==> src/rtl/cache_refill_arbiter.sv <==
// Round-robin arbiter sharing one AXI4 read channel between I- and D-cache refills.
// One line-sized INCR burst outstanding; returned beats are steered to the granted cache.
module cache_refill_arbiter #(
    parameter int ADDR_W = 32,
    parameter int DATA_W = 64,
    parameter int BEATS  = 2,
    parameter int AXI_ID = 0
) (
    input  logic              clock,
    input  logic              reset,

    input  logic              i_rd_req,
    input  logic [ADDR_W-1:0] i_rd_addr,
    output logic              i_rd_rdy,
    output logic              i_ret_valid,
    output logic              i_ret_last,
    output logic [DATA_W-1:0] i_ret_data,

    input  logic              d_rd_req,
    input  logic [ADDR_W-1:0] d_rd_addr,
    output logic              d_rd_rdy,
    output logic              d_ret_valid,
    output logic              d_ret_last,
    output logic [DATA_W-1:0] d_ret_data,

    output logic              arvalid,
    input  logic              arready,
    output logic [ADDR_W-1:0] araddr,
    output logic [3:0]        arid,
    output logic [7:0]        arlen,
    output logic [2:0]        arsize,
    output logic [1:0]        arburst,

    input  logic              rvalid,
    output logic              rready,
    input  logic [DATA_W-1:0] rdata,
    input  logic              rlast,
    input  logic [1:0]        rresp,
    input  logic [3:0]        rid,

    output logic              bus_err
);

    typedef enum logic [1:0] {
        IDLE,
        ADDR,
        DATA
    } state_e;

    localparam int         LW        = ADDR_W - 4;
    localparam logic [7:0] LAST_BEAT = 8'(BEATS - 1);

    state_e            state_q, state_d;
    logic              pend_i_q, pend_i_d;
    logic              pend_d_q, pend_d_d;
    logic [LW-1:0]     addr_i_q, addr_i_d;
    logic [LW-1:0]     addr_d_q, addr_d_d;
    logic              grant_q, grant_d;
    logic              last_q, last_d;
    logic              arvalid_q, arvalid_d;
    logic [ADDR_W-1:0] araddr_q, araddr_d;
    logic              rready_q, rready_d;
    logic [7:0]        beat_q, beat_d;
    logic              err_q, err_d;

    logic              pick_d;
    logic              beat_fire;
    logic              unused_ok;

    // grant/last encoding: 1 = D-cache, 0 = I-cache
    assign pick_d    = pend_d_q && (!pend_i_q || !last_q);
    assign beat_fire = (state_q == DATA) && rvalid && rready_q;

    always_ff @(posedge clock or posedge reset) begin
        if (reset) begin
            state_q   <= IDLE;
            pend_i_q  <= 1'b0;
            pend_d_q  <= 1'b0;
            addr_i_q  <= '0;
            addr_d_q  <= '0;
            grant_q   <= 1'b0;
            last_q    <= 1'b1;
            arvalid_q <= 1'b0;
            araddr_q  <= '0;
            rready_q  <= 1'b0;
            beat_q    <= '0;
            err_q     <= 1'b0;
        end else begin
            state_q   <= state_d;
            pend_i_q  <= pend_i_d;
            pend_d_q  <= pend_d_d;
            addr_i_q  <= addr_i_d;
            addr_d_q  <= addr_d_d;
            grant_q   <= grant_d;
            last_q    <= last_d;
            arvalid_q <= arvalid_d;
            araddr_q  <= araddr_d;
            rready_q  <= rready_d;
            beat_q    <= beat_d;
            err_q     <= err_d;
        end
    end

    always_comb begin
        state_d   = state_q;
        pend_i_d  = pend_i_q;
        pend_d_d  = pend_d_q;
        addr_i_d  = addr_i_q;
        addr_d_d  = addr_d_q;
        grant_d   = grant_q;
        last_d    = last_q;
        arvalid_d = arvalid_q;
        araddr_d  = araddr_q;
        rready_d  = rready_q;
        beat_d    = beat_q;
        err_d     = err_q;

        if (i_rd_req && !pend_i_q) begin
            pend_i_d = 1'b1;
            addr_i_d = i_rd_addr[ADDR_W-1:4];
        end
        if (d_rd_req && !pend_d_q) begin
            pend_d_d = 1'b1;
            addr_d_d = d_rd_addr[ADDR_W-1:4];
        end

        unique case (state_q)
            IDLE: begin
                if (pend_i_q || pend_d_q) begin
                    grant_d   = pick_d;
                    state_d   = ADDR;
                    arvalid_d = 1'b1;
                    araddr_d  = {pick_d ? addr_d_q : addr_i_q, 4'h0};
                end
            end
            ADDR: begin
                if (arvalid_q && arready) begin
                    arvalid_d = 1'b0;
                    rready_d  = 1'b1;
                    beat_d    = '0;
                    state_d   = DATA;
                end
            end
            DATA: begin
                if (beat_fire) begin
                    if (beat_q != 8'hFF) begin
                        beat_d = beat_q + 8'd1;
                    end
                    if (rresp != 2'b00) begin
                        err_d = 1'b1;
                    end
                    // rlast must coincide exactly with the final beat
                    if (rlast != (beat_q == LAST_BEAT)) begin
                        err_d = 1'b1;
                    end
                    if (rlast) begin
                        rready_d = 1'b0;
                        last_d   = grant_q;
                        state_d  = IDLE;
                        if (grant_q) begin
                            pend_d_d = 1'b0;
                        end else begin
                            pend_i_d = 1'b0;
                        end
                    end
                end
            end
            default: begin
                state_d = IDLE;
            end
        endcase
    end

    always_comb begin
        i_ret_valid = 1'b0;
        i_ret_last  = 1'b0;
        i_ret_data  = '0;
        d_ret_valid = 1'b0;
        d_ret_last  = 1'b0;
        d_ret_data  = '0;
        if (state_q == DATA) begin
            if (grant_q) begin
                d_ret_valid = rvalid;
                d_ret_last  = rlast;
                d_ret_data  = rdata;
            end else begin
                i_ret_valid = rvalid;
                i_ret_last  = rlast;
                i_ret_data  = rdata;
            end
        end
    end

    assign i_rd_rdy = !pend_i_q;
    assign d_rd_rdy = !pend_d_q;
    assign arvalid  = arvalid_q;
    assign araddr   = araddr_q;
    assign rready   = rready_q;
    assign bus_err  = err_q;
    assign arid     = 4'(AXI_ID);
    assign arlen    = LAST_BEAT;
    assign arsize   = 3'($clog2(DATA_W / 8));
    assign arburst  = 2'b01;

    // single outstanding transaction: rid and sub-line address bits carry no information
    assign unused_ok = ^{rid, i_rd_addr[3:0], d_rd_addr[3:0]};

endmodule

==> config.mk <==
export PLATFORM = asap7
export DESIGN_NAME = cache_refill_arbiter
export DESIGN_NICKNAME = d
export VERILOG_FILES = /design/src/rtl/cache_refill_arbiter.sv
export SDC_FILE = /design/constraint.sdc
export NUM_CORES = 1
export LEC_CHECK = 0
export BUFFER_PORTS_ARGS = -buffer_cell BUFx4_ASAP7_75t_R
export CAP_MARGIN = 20
export CORE_MARGIN = 2
export CORE_UTILIZATION = 52
export CORNER = BC
export CTS_CLUSTER_SIZE = 10
export DETAILED_ROUTE_END_ITERATION = 8
export PLACE_DENSITY = 0.88
export REMOVE_ABC_BUFFERS = 1
export SLEW_MARGIN = 20
export SYNTH_ARGS = -nofsm -noshare
export SYNTH_HDL_FRONTEND = slang
export SYNTH_SLANG_ARGS = --single-unit
==> constraint.sdc <==
# times in ps, capacitances in fF
create_clock -name clock -period 730 [get_ports clock]
set_input_delay 36.5 -clock clock [delete_from_list [all_inputs] [get_ports clock]]
set_output_delay 36.5 -clock clock [all_outputs]
set_load 1 [all_outputs]
---- Word-level counts from Yosys, hierarchy flattened ----
Index checks and enable logic that the tools add are counted.
word-level totals
  bits in registers ....................... 101
  input port bits ......................... 141
  output and inout bits ................... 186
operators by class
  add/sub/neg operators ................... 1
  equality and inequality tests ........... 10
  muxes and demuxes ....................... 41
  reductions and logical operators ........ 23
operators with widths
  cell                                                                    count
  64-bit two-way mux                                                      4
  28-bit two-way mux                                                      1
  1-bit two-way mux                                                       25
  8-bit two-way mux                                                       3
  8-bit one-hot mux with 2 select lines                                   1
  4-bit AND reduction                                                     3
  3-bit AND reduction                                                     3
  8-bit by 1-bit adder with 8-bit output (second input constant)          1
  8-bit by 1-bit equality test with 1-bit output (second input constant)  1
  2-bit two-way mux                                                       4
  2-bit != test (second input constant)                                   4
  8-bit != test (second input constant)                                   1
  2-bit nonzero test                                                      4
  1-bit logical AND                                                       6
  2-bit one-hot mux with 3 select lines                                   1
  1-bit one-hot mux with 2 select lines                                   2
  1-bit zero test                                                         3
  2-bit by 1-bit equality test with 1-bit output (second input constant)  1
  2-bit equality test (second input constant)                             1
  2-bit zero test                                                         1
  1-bit logical OR                                                        2
  2-bit by 1-bit != test with 1-bit output (second input constant)        1
  2-bit AND reduction                                                     1
  1-bit != test                                                           1

---- Depth between registers and ports, before layout ----
Gate-level depths: netlist of the first run.
  depth in word-level cells ............... 7
  depth in mapped cells ................... 7
  gate-level depth less buffers ........... 4

---- Least setup slack after synthesis of the first run ----
OpenSTA, ideal clock, no wires.
  path type ............................... flip-flop to output port
  start point ............................. register state_q[1]
  end point ............................... output d_ret_data[23]
  arrival time ............................ 171.9 ps
  required time ........................... 693.5 ps
  setup slack ............................. 521.6 ps
  stages on the path, launching flop included .. 7
  path buffers ............................ 2
  cell sequence ........................... DFFASRHQNx1 > INVx1 > NAND2x1 > NOR2x1 > BUFx2 > BUFx2 > AND2x2
on the way
  longest elaborated chain between the ends .. 2
RTL lines
  item                      line  source
  start: declaration        53    state_e state_q, state_d;
  start signal: assignment  89    state_q <= state_d;
  2-bit equality test       181   if (state_q == DATA) begin
  64-bit two-way mux        181
  end: declaration          24    output logic [DATA_W-1:0] d_ret_data,
No other way between the ends.

---- Worst setup path after layout of the first run ----
  start point ............................. register pend_i_q
  end point ............................... register araddr_q[4], in the netlist araddr[4]
on the way
  longest elaborated chain between the ends .. 4
  elaborated cells between the ends (all ways) .. 6
RTL lines
  item                      line  source
  start: declaration        54    logic pend_i_q, pend_i_d;
  start signal: assignment  90    pend_i_q <= pend_i_d;
  1-bit zero test           71    assign pick_d = pend_d_q && (!pend_i_q || !last_q);
  1-bit logical OR          71
  1-bit logical AND         71
  28-bit two-way mux        133   araddr_d = {pick_d ? addr_d_q : addr_i_q, 4'h0};
  end signal: assignment    97    araddr_q <= araddr_d;
  end: declaration          61    logic [ADDR_W-1:0] araddr_q, araddr_d;
Several ways; a longest one is shown, not always the timed one.
A chain may end at the register's enable or synchronous reset.

==> qor.tcl, run 1 <==
set qor(tightest_slew_ps) 243
set qor(postRouteAntennaNets) 0
set qor(power_internal_uw) 744
set qor(hold_violations) 0
set qor(yosys_register_bits) 101
set qor(fill_cells) 839
set qor(drive_gt1_share_pct) 56.5
set qor(worst_skew_pair.late_latency_ps) 50
set qor(dp_hpwl_um) 2050
set qor(avg_synthesized_cell_area_um2) 0.140
set qor(cp-start-kind) {flop}
set qor(setup_slack_ps) 365
set qor(timing.setup.tns_ps) 0
set qor(tritoncts) {built}
set qor(gp_congestion) 0.599
set qor(timing.hold.worst.class) {in -> reg}
set qor(hold_slack_ps) 3.68
set qor(ir_worst_vdd_mv) 4.01
set qor(power.density_cell_area_nw_per_um2) 9430
set qor(setup-violations-final) 0
set qor(drc) 0
set qor(ys_warn_count) 1
set qor(highest_count_cells_in_the_layout_ignoring_fill_and_taps) {BUFx4_ASAP7_75t_R, AND2x2_ASAP7_75t_R, TIEHIx1_ASAP7_75t_R, DFFASRHQNx1_ASAP7_75t_R, OA21x2_ASAP7_75t_R}
set qor(part_of_the_power_in_the_clock_network_pct) 10.1
set qor(outcome) {finished clean}
set qor(power_leakage_uw) 0.0710
set qor(clk_pin_slew_worst_paths_ps) 23
set qor(critical-path-top-delay-family) {simple AND/OR/NAND/NOR gates}
set qor(grt_max_degree) 67
set qor(placement.io_buffers) 293
set qor(netlist-cell-type-count) 31
set qor(power_switching_uw) 388
set qor(clock.fmax_mhz) 2740
set qor(async_flop_share_pct) 100
set qor(timing.critical_path.required_ps) 775
set qor(period_needed_ps) 365
set qor(cts-root-to-sink-buffers) 2
set qor(yosys-top-cells-area) {DFFASRHQNx1_ASAP7_75t_R, AND2x2_ASAP7_75t_R, OA21x2_ASAP7_75t_R, NAND2x1_ASAP7_75t_R, AOI211x1_ASAP7_75t_R}
set qor(clockRootBuffer) {BUFx4_ASAP7_75t_R}
set qor(finClkSkew_ps) 3.71
set qor(power.switching_fraction_pct) 34.3
set qor(critical_path.max_fanout) 29
set qor(fin_crit_sh_pct) 50.0
set qor(pwr-share-seq_pct) 37.9
set qor(cts_htree_levels) 3
set qor(dieArea_um2) 282
set qor(mostFrequentLayoutCell) {BUFx4_ASAP7_75t_R}
set qor(rows) 46
set qor(post_layout_net_count) 1109
set qor(grt_use_total_pct) 10.7
set qor(cp_slowest_stage_delay_ps) 137
set qor(pin_count) 327
set qor(drtPass1Iterations) 4
set qor(worstSetupPathType) {reg -> reg}
set qor(core_um2) 158
set qor(clock-sinks) 101
set qor(number_of_global_route_vias_before_repair) 6252
set qor(die-width_um) 16.8
set qor(critPathSlowestCell) {NOR2x1_ASAP7_75t_R}
set qor(num_vias) 6781
set qor(drt-wirelength-per-cell_um) 2.42
set qor(worstPathCellList) {NOR2x1 > NOR2x1 > AOI211x1 > AO21x1}
set qor(timing.critical_path.mode_cell) {NOR2x1_ASAP7_75t_R}
set qor(synth-main-ff-cell) {DFFASRHQNx1_ASAP7_75t_R}
set qor(grt_pass1_wl_um) 3800
set qor(synthDominantAreaCellType) {DFFASRHQNx1_ASAP7_75t_R}
set qor(grt-ovfl-total) 0
set qor(cts_post_setup_buffers_inserted) 0
set qor(maxCapViolations) 0
set qor(floorplan.initialDensity_pct) 54.0
set qor(timing.critical_path.arrival_ps) 410
set qor(post_layout_nonfiller_instances) 1064
set qor(netlist_instances) 609
set qor(cts_inserted_buffers) 9
set qor(post_synth_top_area_share_pct) 45.0
set qor(pre_cts_ws_ps) 382
set qor(number_of_buffers_and_inverters_on_the_critical_path) 0
set qor(finish.utilization_pct) 76.1
set qor(cts-resized-gates) 0
set qor(postCtsHoldBufs) 0
set qor(detailedRoute.firstIterationViolations) 150
set qor(crit_path_end_kind) {flop}
set qor(die_height_um) 16.8
set qor(m4_wirelength_um) 470
set qor(routed_wirelength_um) 2580
set qor(synth.cell_area_um2) 85.1
set qor(wl_m2_um) 846
set qor(rsz0062_at_grt) {false}
set qor(max_slew_margin_pct) 24.2
set qor(routed-wl-m3_um) 1040
set qor(via_to_cell_ratio) 6.37
set qor(final_max_slew_viol_count) 0
set qor(logic_gate_share_of_total_power_pct) 52.0
set qor(area_growth_pct) 41.0
set qor(place.detailed.instances) 1048
set qor(synth_seq_area_share_pct) 45.0
set qor(n_antenna_cell) 0
## worst paths after layout
check	cells past startpoint	to	slack (ps)	from
setup / recovery	4	araddr[4]$_DFFE_PP0P_	365	pend_i_q$_DFF_PP0_
hold / removal	2	addr_i_q[20]$_DFFE_PP0P_	4	i_rd_addr[24]
setup reg to reg	4	araddr[4]$_DFFE_PP0P_	365	pend_i_q$_DFF_PP0_
hold reg to reg	1	last_q$_DFFE_PP1P_	41	last_q$_DFFE_PP1P_
max in group asynchronous	3	last_q$_DFFE_PP1P_	562	reset
min in group asynchronous	2	addr_d_q[5]$_DFFE_PP0P_	32	reset
## flip-flops by register name, summed over array words and instances (netlist names)
name and flops:
state_q 2, pend_d_q 1, araddr 28, arvalid 1, grant_q 1, rready 1
addr_i_q 28, addr_d_q 28, beat_q 8, pend_i_q 1, last_q 1, bus_err 1
## worst reg2reg max path: stages, from the launching register on
cell	delay, ps
DFFASRHQNx1_ASAP7_75t_R	59
NOR2x1_ASAP7_75t_R	70
NOR2x1_ASAP7_75t_R	153
AOI211x1_ASAP7_75t_R	55
AO21x1_ASAP7_75t_R	23
## Yosys cell counts, types with 2 or more instances
cell type / instances
AND2x2_ASAP7_75t_R: 133
DFFASRHQNx1_ASAP7_75t_R: 101
OA21x2_ASAP7_75t_R: 86
NAND2x1_ASAP7_75t_R: 68
BUFx2_ASAP7_75t_R: 66
INVx1_ASAP7_75t_R: 41
AO21x1_ASAP7_75t_R: 31
AOI211x1_ASAP7_75t_R: 28
NOR2x1_ASAP7_75t_R: 7
OA211x2_ASAP7_75t_R: 6
OR3x1_ASAP7_75t_R: 6
OAI22x1_ASAP7_75t_R: 5
AND4x1_ASAP7_75t_R: 3
AOI21x1_ASAP7_75t_R: 3
BUFx6f_ASAP7_75t_R: 3
OR2x2_ASAP7_75t_R: 3
AND3x1_ASAP7_75t_R: 2
OA22x2_ASAP7_75t_R: 2
OAI21x1_ASAP7_75t_R: 2
OR4x1_ASAP7_75t_R: 2
## kinds of logic after synthesis
logic type             count (synthesis)  synth area share [%]
AO/OA/AOI/OAI                        166                  22.5
other                                  2                 0.103
AND/OR/NAND/NOR                      229                  23.9
buffers and inverters                110                  8.28
XOR/XNOR                               1                 0.188
flip-flops                           101                  45.0
## per-stage QoR
stage                     area, um^2  power (uW)
final                            120        1130
after global routing             120        1170
after CTS                        120        1130
after detailed placement         118        1020
after global placement           118        1010
after floorplan                 85.1         845
## power groups by stage
stage | Sequential [uW] | Combinational, uW | Clock, uW
floorplan | 428 | 417 | 0
global placement | 432 | 583 | 0
detailed placement | 435 | 587 | 0
CTS | 428 | 589 | 115
global route | 434 | 617 | 121
finish | 429 | 589 | 114
## area by class of cell
cell class                 count  area [um^2]  share of cell area, %
sequential                   101         38.3                   31.9
clock buffer                  10         1.15                  0.960
tie                          122         5.34                   4.45
timing repair buffer         297         30.5                   25.4
clock inverter                 5        0.423                  0.352
inverter                      41         1.81                   1.51
tap                           92         2.68                   2.24
multi-input combinational    396         39.8                   33.2
## routing by layer
| layer | up-vias | share of wire [%] | GRT usage [%] |
|---|---|---|---|
| M2 | 3498 | 33 | 21.6 |
| M4 | 159 | 18 | 8.00 |
| M5 | 12 | 8.4 | 5.66 |
| M6 | 0 | 0.039 | 0 |
| M1 | 2552 | - | - |
| M7 | - | 0 | 0 |
| M3 | 560 | 40 | 18.2 |
No activity file was read; power rests on OpenSTA's default activity.
==> run 2, diff against run 1 <==
--- a/config.mk
+++ b/config.mk
@@ -5,14 +5,15 @@
 export SDC_FILE = /design/constraint.sdc
 export NUM_CORES = 1
 export LEC_CHECK = 0
+export ABC_AREA = 1
 export BUFFER_PORTS_ARGS = -buffer_cell BUFx4_ASAP7_75t_R
 export CAP_MARGIN = 20
 export CORE_MARGIN = 2
-export CORE_UTILIZATION = 52
+export CORE_UTILIZATION = 49
 export CORNER = BC
 export CTS_CLUSTER_SIZE = 10
 export DETAILED_ROUTE_END_ITERATION = 8
-export PLACE_DENSITY = 0.88
+export PLACE_DENSITY = 0.83
 export REMOVE_ABC_BUFFERS = 1
 export SLEW_MARGIN = 20
 export SYNTH_ARGS = -nofsm -noshare
==> constraint.sdc (replaced) <==
# times in ps, capacitances in fF
create_clock -name clock -period 350 [get_ports clock]
set_input_delay 17.5 -clock clock [delete_from_list [all_inputs] [get_ports clock]]
set_output_delay 17.5 -clock clock [all_outputs]
set_load 1 [all_outputs]
==> run 2 against run 1 <==
Register-to-register slack worse by 250 ps; global-route usage up 0.41 points; critical path depth up 1; sequential share of layout area down 2.8 points; non-clock buffer count up 123; wire length up 8.8%; sequential power up 97%; cell area up 9.6%; critical path type is now reg -> out; largest cell class is now non-clock buffers.
==> qor.tcl, run 2 <==
set qor(synth_common_cells) {NOR2x1_ASAP7_75t_R, INVx1_ASAP7_75t_R, DFFASRHQNx1_ASAP7_75t_R}
set qor(gp_congestion) 0.587 ;# -2.1%
set qor(power_leakage_uw) 0.0712 ;# +0.31%
set qor(timing.hold.worst.class) {in -> reg}
set qor(highest_count_cells_in_the_layout_ignoring_fill_and_taps) {BUFx4_ASAP7_75t_R, NOR2x1_ASAP7_75t_R, BUFx2_ASAP7_75t_R, INVx1_ASAP7_75t_R, TIEHIx1_ASAP7_75t_R}
set qor(setup-violations-final) 0 ;# unchanged
set qor(drt-wirelength-per-cell_um) 2.20 ;# -9.3%
set qor(clock-sinks) 101 ;# unchanged
set qor(regToRegSetupSlack_ps) 110 ;# -255 ps
set qor(pwr-share-seq_pct) 37.8 ;# about the same
set qor(finClkSkew_ps) 3.64 ;# -0.0616 ps
set qor(part_of_the_power_in_the_clock_network_pct) 11.6 ;# +1.5 points
set qor(fill_cells) 856 ;# +2.0%
set qor(detailedRoute.firstIterationViolations) 160 ;# +6.7%
set qor(tritoncts) {built}
set qor(finished_layout_cell_area_um2) 132 ;# +9.6%
set qor(pin_count) 327 ;# unchanged
set qor(dp_hpwl_um) 2130 ;# +3.7%
set qor(routed_wirelength_um) 2810 ;# +8.8%
set qor(rows) 48 ;# +4.3%
set qor(cp_slowest_stage_delay_ps) 56 ;# -82 ps
set qor(grt_use_m4_pct) 6.24 ;# -1.8 points
set qor(regToRegStartpoint) {pend_d_q$_DFF_PP0_}
set qor(netlist-cell-type-count) 29 ;# -6.5%
set qor(wl_m2_um) 950 ;# +12%
set qor(worstReg2RegEnd) {araddr[10]$_DFFE_PP0P_}
set qor(period_needed_ps) 305
set qor(grt_max_degree) 66 ;# -1.5%
set qor(die-width_um) 17.3 ;# +3.0%
set qor(netlist_instances) 684 ;# +12%
set qor(dpl-instance-area_um2) 121 ;# +2.5%
set qor(grt_pass1_wl_um) 4200 ;# +10%
set qor(synth.cell_area_um2) 86.6 ;# +1.8%
set qor(cts_inserted_buffers) 9 ;# unchanged
set qor(area_growth_pct) 51.9
set qor(max_slew_margin_pct) 19.5 ;# -4.7 points
set qor(hp-start) {arready}
set qor(synth_seq_area_share_pct) 44.2 ;# -0.78 points
set qor(grt_busiest_layer) {M2}
set qor(cp-start-kind) {flop}
set qor(mostFrequentLayoutCell) {BUFx4_ASAP7_75t_R}
set qor(die_height_um) 17.3 ;# +3.0%
set qor(via_to_cell_ratio) 5.97 ;# -6.4%
set qor(logic_gate_share_of_total_power_pct) 50.7 ;# -1.3 points
set qor(ys_warn_count) 1 ;# unchanged
set qor(number_of_global_route_vias_before_repair) 7122 ;# +14%
set qor(async_flop_share_pct) 100 ;# unchanged
set qor(clock.fmax_mhz) 3270
set qor(timing.critical_path.arrival_ps) 288 ;# -123 ps
set qor(reg2regPathDepth) 6 ;# +2
set qor(critPathSlowestCell) {DFFASRHQNx1_ASAP7_75t_R}
set qor(fin_crit_sh_pct) 87.2
set qor(post_synth_top_area_share_pct) 44.2 ;# -0.78 points
set qor(m3_usage_pct) 20.6 ;# +2.4 points
set qor(postCtsHoldBufs) 120 ;# +120
set qor(power.switching_fraction_pct) 36.1 ;# +1.8 points
set qor(cts-resized-gates) 0 ;# unchanged
set qor(worstPathCellList) {NOR2x2 > NAND2x2 > BUFx6f > NOR2x1 > BUFx4}
set qor(clk_pin_slew_worst_paths_ps) 21 ;# -2 ps
set qor(critical_path.max_fanout) 58 ;# +100%
set qor(yosys_register_bits) 101 ;# unchanged
set qor(dieArea_um2) 299 ;# +6.1%
set qor(drive_gt1_share_pct) 41.1 ;# -15 points
set qor(hold_violations) 0 ;# unchanged
set qor(num_vias) 7613 ;# +12%
set qor(core_um2) 171 ;# +8.8%
set qor(post_layout_net_count) 1316 ;# +19%
set qor(rsz0062_at_grt) {false}
set qor(yosys-top-cells-area) {DFFASRHQNx1_ASAP7_75t_R, NOR2x1_ASAP7_75t_R, AO21x1_ASAP7_75t_R, INVx1_ASAP7_75t_R, BUFx2_ASAP7_75t_R}
set qor(crit_path_end_kind) {output pin}
set qor(holdPathStages) 4 ;# +2
set qor(postRouteAntennaNets) 0 ;# unchanged
set qor(number_of_buffers_and_inverters_on_the_critical_path) 2 ;# +2
set qor(m4_wirelength_um) 440 ;# -6.4%
set qor(worstSetupPathType) {reg -> out}
set qor(routed-wl-m3_um) 1230 ;# +18%
set qor(ir_worst_vdd_mv) 5.74 ;# +43%
set qor(n_antenna_cell) 0 ;# unchanged
set qor(hold_slack_ps) 5.24 ;# +1.56 ps
set qor(avg_synthesized_cell_area_um2) 0.127 ;# -9.4%
set qor(timing.critical_path.required_ps) 333 ;# -443 ps
set qor(yosys.cell_count.top_type) {NOR2x1_ASAP7_75t_R}
set qor(floorplan.initialDensity_pct) 50.5 ;# -3.5 points
set qor(power_switching_uw) 806 ;# +110%
set qor(drc) 0 ;# unchanged
set qor(power_internal_uw) 1430 ;# +92%
set qor(grt-ovfl-total) 0 ;# unchanged
set qor(grt_use_total_pct) 11.1 ;# +0.41 points
set qor(maxCapViolations) 0 ;# unchanged
set qor(synthDominantAreaCellType) {DFFASRHQNx1_ASAP7_75t_R}
set qor(critical-path-top-delay-family) {simple AND/OR/NAND/NOR gates}
set qor(drtPass1Iterations) 4 ;# unchanged
set qor(tightest_slew_ps) 258 ;# +15.0 ps
set qor(worst_skew_pair.late_latency_ps) 49 ;# about the same
set qor(final_max_slew_viol_count) 0 ;# unchanged
set qor(m2_usage_pct) 23.5 ;# +1.9 points
set qor(cts-root-to-sink-buffers) 2 ;# unchanged
set qor(placement.io_buffers) 293 ;# unchanged
set qor(synth-main-ff-cell) {DFFASRHQNx1_ASAP7_75t_R}
set qor(hold-path-endpoint) {state_q[0]$_DFFE_PP0P_}
set qor(power.density_cell_area_nw_per_um2) 17000 ;# +80%
set qor(cts_htree_levels) 3 ;# unchanged
set qor(outcome) {finished clean}
set qor(cts_post_setup_buffers_inserted) 0 ;# unchanged
set qor(clockRootBuffer) {BUFx4_ASAP7_75t_R}
[run 2: changes by cell type in the layout (fill, tap and decap cells not counted), sizes merged, moves of 23 or more]
cell    delta
OA21      -84
INV       +74
AO21      +63
OAI22     +23
NOR2     +191
AOI211    -28
NAND2     -50
AND2     -101
BUF      +127
[run 2: area by class of cell]
| type | instances | area (um^2) | share of cell area, % |
|---|---|---|---|
| timing repair buffer | 420 | 39.4 | 30.0 |
| multi-input combinational | 403 | 38.5 | 29.3 |
| sequential | 101 | 38.3 | 29.1 |
| tie | 122 | 5.34 | 4.06 |
| inverter | 118 | 5.32 | 4.05 |
| tap | 96 | 2.80 | 2.13 |
| clock buffer | 14 | 1.65 | 1.25 |
| clock inverter | 2 | 0.175 | 0.133 |
[run 2: how the worst max path moves through the flow]
stage	from	end	slack, ps	depth (start not counted)
after global placement	pend_d_q$_DFF_PP0_	araddr[17]$_DFFE_PP0P_	118	6
after detailed placement	pend_d_q$_DFF_PP0_	araddr[17]$_DFFE_PP0P_	116	6
final	state_q[1]$_DFFE_PP0P_	i_ret_data[62]	45	5
after global routing	state_q[0]$_DFFE_PP0P_	i_ret_data[45]	37	6
after CTS	state_q[0]$_DFFE_PP0P_	d_ret_data[40]	63	6
after floorplan	state_q[0]$_DFFE_PP0P_	pend_i_q$_DFF_PP0_	-26	5
[run 2: power by group through the flow]
| stage | Clock (uW) | Sequential, uW | Combinational, uW |
|---|---|---|---|
| 2_1_floorplan | 0 | 843 | 774 |
| 3_3_place_gp | 0 | 854 | 1080 |
| 3_5_place_dp | 0 | 856 | 1090 |
| 4_1_cts | 261 | 843 | 1130 |
| 5_1_grt | 271 | 855 | 1180 |
| 6_report | 258 | 845 | 1130 |
[run 2: stage by stage]
stage | instances | setup TNS, ps | power, uW | utilization, % | setup WS (ps)
2_1_floorplan | 744 | -56.4 | 1620 | - | -26.1
3_5_place_dp | 1140 | 0 | 1950 | 70.6 | 116
6_report | 1276 | 0 | 2240 | 76.7 | 44.7
4_1_cts | 1276 | 0 | 2230 | 76.7 | 63.4
3_3_place_gp | 1140 | 0 | 1940 | 70.6 | 118
5_1_grt | 1276 | 0 | 2310 | 76.7 | 37.0
[run 2: logic make-up (layout without fill, tap and decap cells)]
family,count (synthesis),in the layout,synth area share (%)
simple gates,256,256,26.6
buf+inv,178,554,11.3
flops,101,101,44.2
other cells,2,122,0.101
compound gates,145,145,17.4
xor+xnor,2,2,0.370
[run 2: routing by layer]
layer  up-vias  part of all wire (%)
M2        3878                    34
M6           0                     0
M5           0                   6.5
M4         141                    16
M1        2919                     -
M3         675                    44
M7           -                     0
[run 2: worst min-delay path: cells and delay by family]
family,cells,cell delay (ps)
buf+inv,2,26
simple gates,1,8
compound gates,1,15
==> run 3, diff against run 2 <==
--- a/config.mk
+++ b/config.mk
@@ -8,7 +8,7 @@
 export ABC_AREA = 1
 export BUFFER_PORTS_ARGS = -buffer_cell BUFx4_ASAP7_75t_R
 export CAP_MARGIN = 20
-export CORE_MARGIN = 2
+export CORE_MARGIN = 1.2
 export CORE_UTILIZATION = 49
 export CORNER = BC
 export CTS_CLUSTER_SIZE = 10
==> run 3 against run 2 <==
First-iteration DRC count decreased by 8.1%; cell count hardly changed; combinational power barely moved; largest cell class unchanged; total power down 0.18%; cell area rose by 0.28%.
==> qor.tcl, run 3 (synthesis results as in run 2) <==
set qor(post_layout_net_count) 1316 ;# unchanged
set qor(timing.critical_path.arrival_ps) 282 ;# -6 ps
set qor(cts-resized-gates) 0 ;# unchanged
set qor(hold_violations) 0 ;# unchanged
set qor(n_antenna_cell) 0 ;# unchanged
set qor(detailedRoute.firstIterationViolations) 147 ;# -8.1%
set qor(crit_path_end_kind) {output pin}
set qor(dp_hpwl_um) 1880 ;# -12%
set qor(timing.setup.tns_ps) 0 ;# unchanged
set qor(setup-violations-final) 0 ;# unchanged
set qor(timing.critical_path.required_ps) 333 ;# about the same
set qor(placement.io_buffers) 293 ;# unchanged
set qor(rows) 48 ;# unchanged
set qor(drtPass1Iterations) 4 ;# unchanged
set qor(cp-start-kind) {flop}
set qor(hold_slack_ps) 4.71 ;# -0.531 ps
set qor(drc) 0 ;# unchanged
set qor(max_slew_margin_pct) 48.5 ;# +29 points
set qor(maxCapViolations) 0 ;# unchanged
set qor(grt_pass1_wl_um) 3800 ;# -9.5%
set qor(period_needed_ps) 299 ;# -6.12 ps
set qor(highest-signal-layer) {M5}
set qor(critical-path-top-delay-family) {simple AND/OR/NAND/NOR gates}
set qor(cts-root-to-sink-buffers) 2 ;# unchanged
set qor(floorplan.initialDensity_pct) 50.5 ;# unchanged
set qor(clock.fmax_mhz) 3340 ;# +2.0%
set qor(via_to_cell_ratio) 5.95 ;# -0.30%
set qor(wl_m2_um) 849 ;# -11%
set qor(worstPathCellList) {INVx4 > NOR2x2 > NAND2x2 > BUFx6f > NOR2x1 > BUFx4}
set qor(postRouteAntennaNets) 0 ;# unchanged
set qor(fin_crit_sh_pct) 85.5 ;# -1.7 points
set qor(clock-sinks) 101 ;# unchanged
set qor(die_height_um) 15.7 ;# -9.3%
set qor(final_max_slew_viol_count) 0 ;# unchanged
set qor(die-width_um) 15.7 ;# -9.3%
set qor(drt-wirelength-per-cell_um) 1.97 ;# -10%
set qor(cts_post_setup_buffers_inserted) 0 ;# unchanged
set qor(critPathSlowestCell) {DFFASRHQNx1_ASAP7_75t_R}
set qor(number_of_global_route_vias_before_repair) 7140 ;# +0.25%
set qor(cts_htree_levels) 3 ;# unchanged
set qor(ir_worst_vdd_mv) 4.91 ;# -14%
set qor(pin_count) 327 ;# unchanged
set qor(dieArea_um2) 246 ;# -18%
set qor(routed-wl-m3_um) 1100 ;# -11%
set qor(tightest_slew_ps) 165 ;# -92.8 ps
set qor(pre_cts_ws_ps) 80.8 ;# -35.7 ps
set qor(finish.utilization_pct) 76.9 ;# +0.21 points
set qor(finClkSkew_ps) 4.55 ;# +0.906 ps
set qor(worstSetupPathType) {reg -> out}
set qor(setup_slack_ps) 50.8 ;# +6.12 ps
set qor(cts_inserted_buffers) 9 ;# unchanged
set qor(grt_use_total_pct) 12.2 ;# +1.0 points
set qor(timing.hold.worst.class) {in -> reg}
set qor(mostFrequentLayoutCell) {BUFx4_ASAP7_75t_R}
set qor(routed_wirelength_um) 2520 ;# -10%
set qor(worst_skew_pair.late_latency_ps) 50 ;# about the same
set qor(area_growth_pct) 52.3
set qor(gp_congestion) 0.581 ;# -1.0%
set qor(rsz0062_at_grt) {false}
set qor(clockRootBuffer) {BUFx4_ASAP7_75t_R}
set qor(power_leakage_uw) 0.0715 ;# +0.45%
set qor(core_um2) 171 ;# unchanged
set qor(clk_pin_slew_worst_paths_ps) 23 ;# +2 ps
set qor(tritoncts) {built}
set qor(postCtsHoldBufs) 120 ;# unchanged
set qor(num_vias) 7584 ;# -0.38%
set qor(highest_count_cells_in_the_layout_ignoring_fill_and_taps) {BUFx4_ASAP7_75t_R, NOR2x1_ASAP7_75t_R, BUFx2_ASAP7_75t_R, INVx1_ASAP7_75t_R, TIEHIx1_ASAP7_75t_R}
set qor(cp_slowest_stage_delay_ps) 55 ;# about the same
set qor(m4_wirelength_um) 345 ;# -22%
set qor(critical_path.max_fanout) 55 ;# -5.2%
set qor(outcome) {finished clean}
set qor(power_uw) 2230 ;# -0.18%
set qor(power.density_cell_area_nw_per_um2) 16900 ;# -0.46%
set qor(drive_gt1_share_pct) 41.1 ;# -0.050 points
set qor(number_of_buffers_and_inverters_on_the_critical_path) 3 ;# +1
set qor(grt_max_degree) 63 ;# -4.5%
set qor(grt-ovfl-total) 0 ;# unchanged
run 3: final timing paths:
path	from	endpoint	slack, ps	cells past startpoint
setup / recovery	state_q[0]$_DFFE_PP0P_	i_ret_data[56]	51	6
hold / removal	arready	state_q[0]$_DFFE_PP0P_	5	4
min in group asynchronous	reset	pend_i_q$_DFF_PP0_	6	3
hold reg to reg	bus_err$_DFFE_PP0P_	bus_err$_DFFE_PP0P_	38	1
setup reg to reg	pend_d_q$_DFF_PP0_	araddr[9]$_DFFE_PP0P_	64	5
max in group asynchronous	reset	addr_i_q[11]$_DFFE_PP0P_	253	4
run 3: cell type report:
type | count | area, um^2
well taps | 96 | 2.80
clock inverters | 3 | 0.510
repair buffers | 420 | 39.6
clock buffers | 12 | 1.56
flip-flops and latches | 101 | 38.3
multi-input cells | 403 | 38.5
fillers | 814 | 39.5
inverters | 118 | 5.32
tie cells | 122 | 5.34
run 3: per-layer routing:
metal,global-route usage [%],up-vias
M7,0,-
M6,0,0
M5,6.52,0
M4,4.63,162
M3,22.7,625
M2,26.2,3880
M1,-,2917
run 3: power breakdown:
group / total [uW] / switching, uW / internal (uW)
logic: 1120 / 517 / 602
clock network: 269 / 148 / 120
registers: 844 / 141 / 703
run 3: metrics by stage:
| step | cell area [um^2] | cells |
|---|---|---|
| floorplan | 87.4 | 744 |
| global placement | 121 | 1140 |
| detailed placement | 121 | 1140 |
| CTS | 132 | 1275 |
| global route | 132 | 1275 |
| finish | 132 | 1275 |
run 3: worst register-to-register path, stage by stage (launching register included):
cell and delay [ps]:
DFFASRHQNx1_ASAP7_75t_R 52, INVx1_ASAP7_75t_R 13, OA21x2_ASAP7_75t_R 43, INVx1_ASAP7_75t_R 108, AND2x2_ASAP7_75t_R 46, OAI22x1_ASAP7_75t_R 10
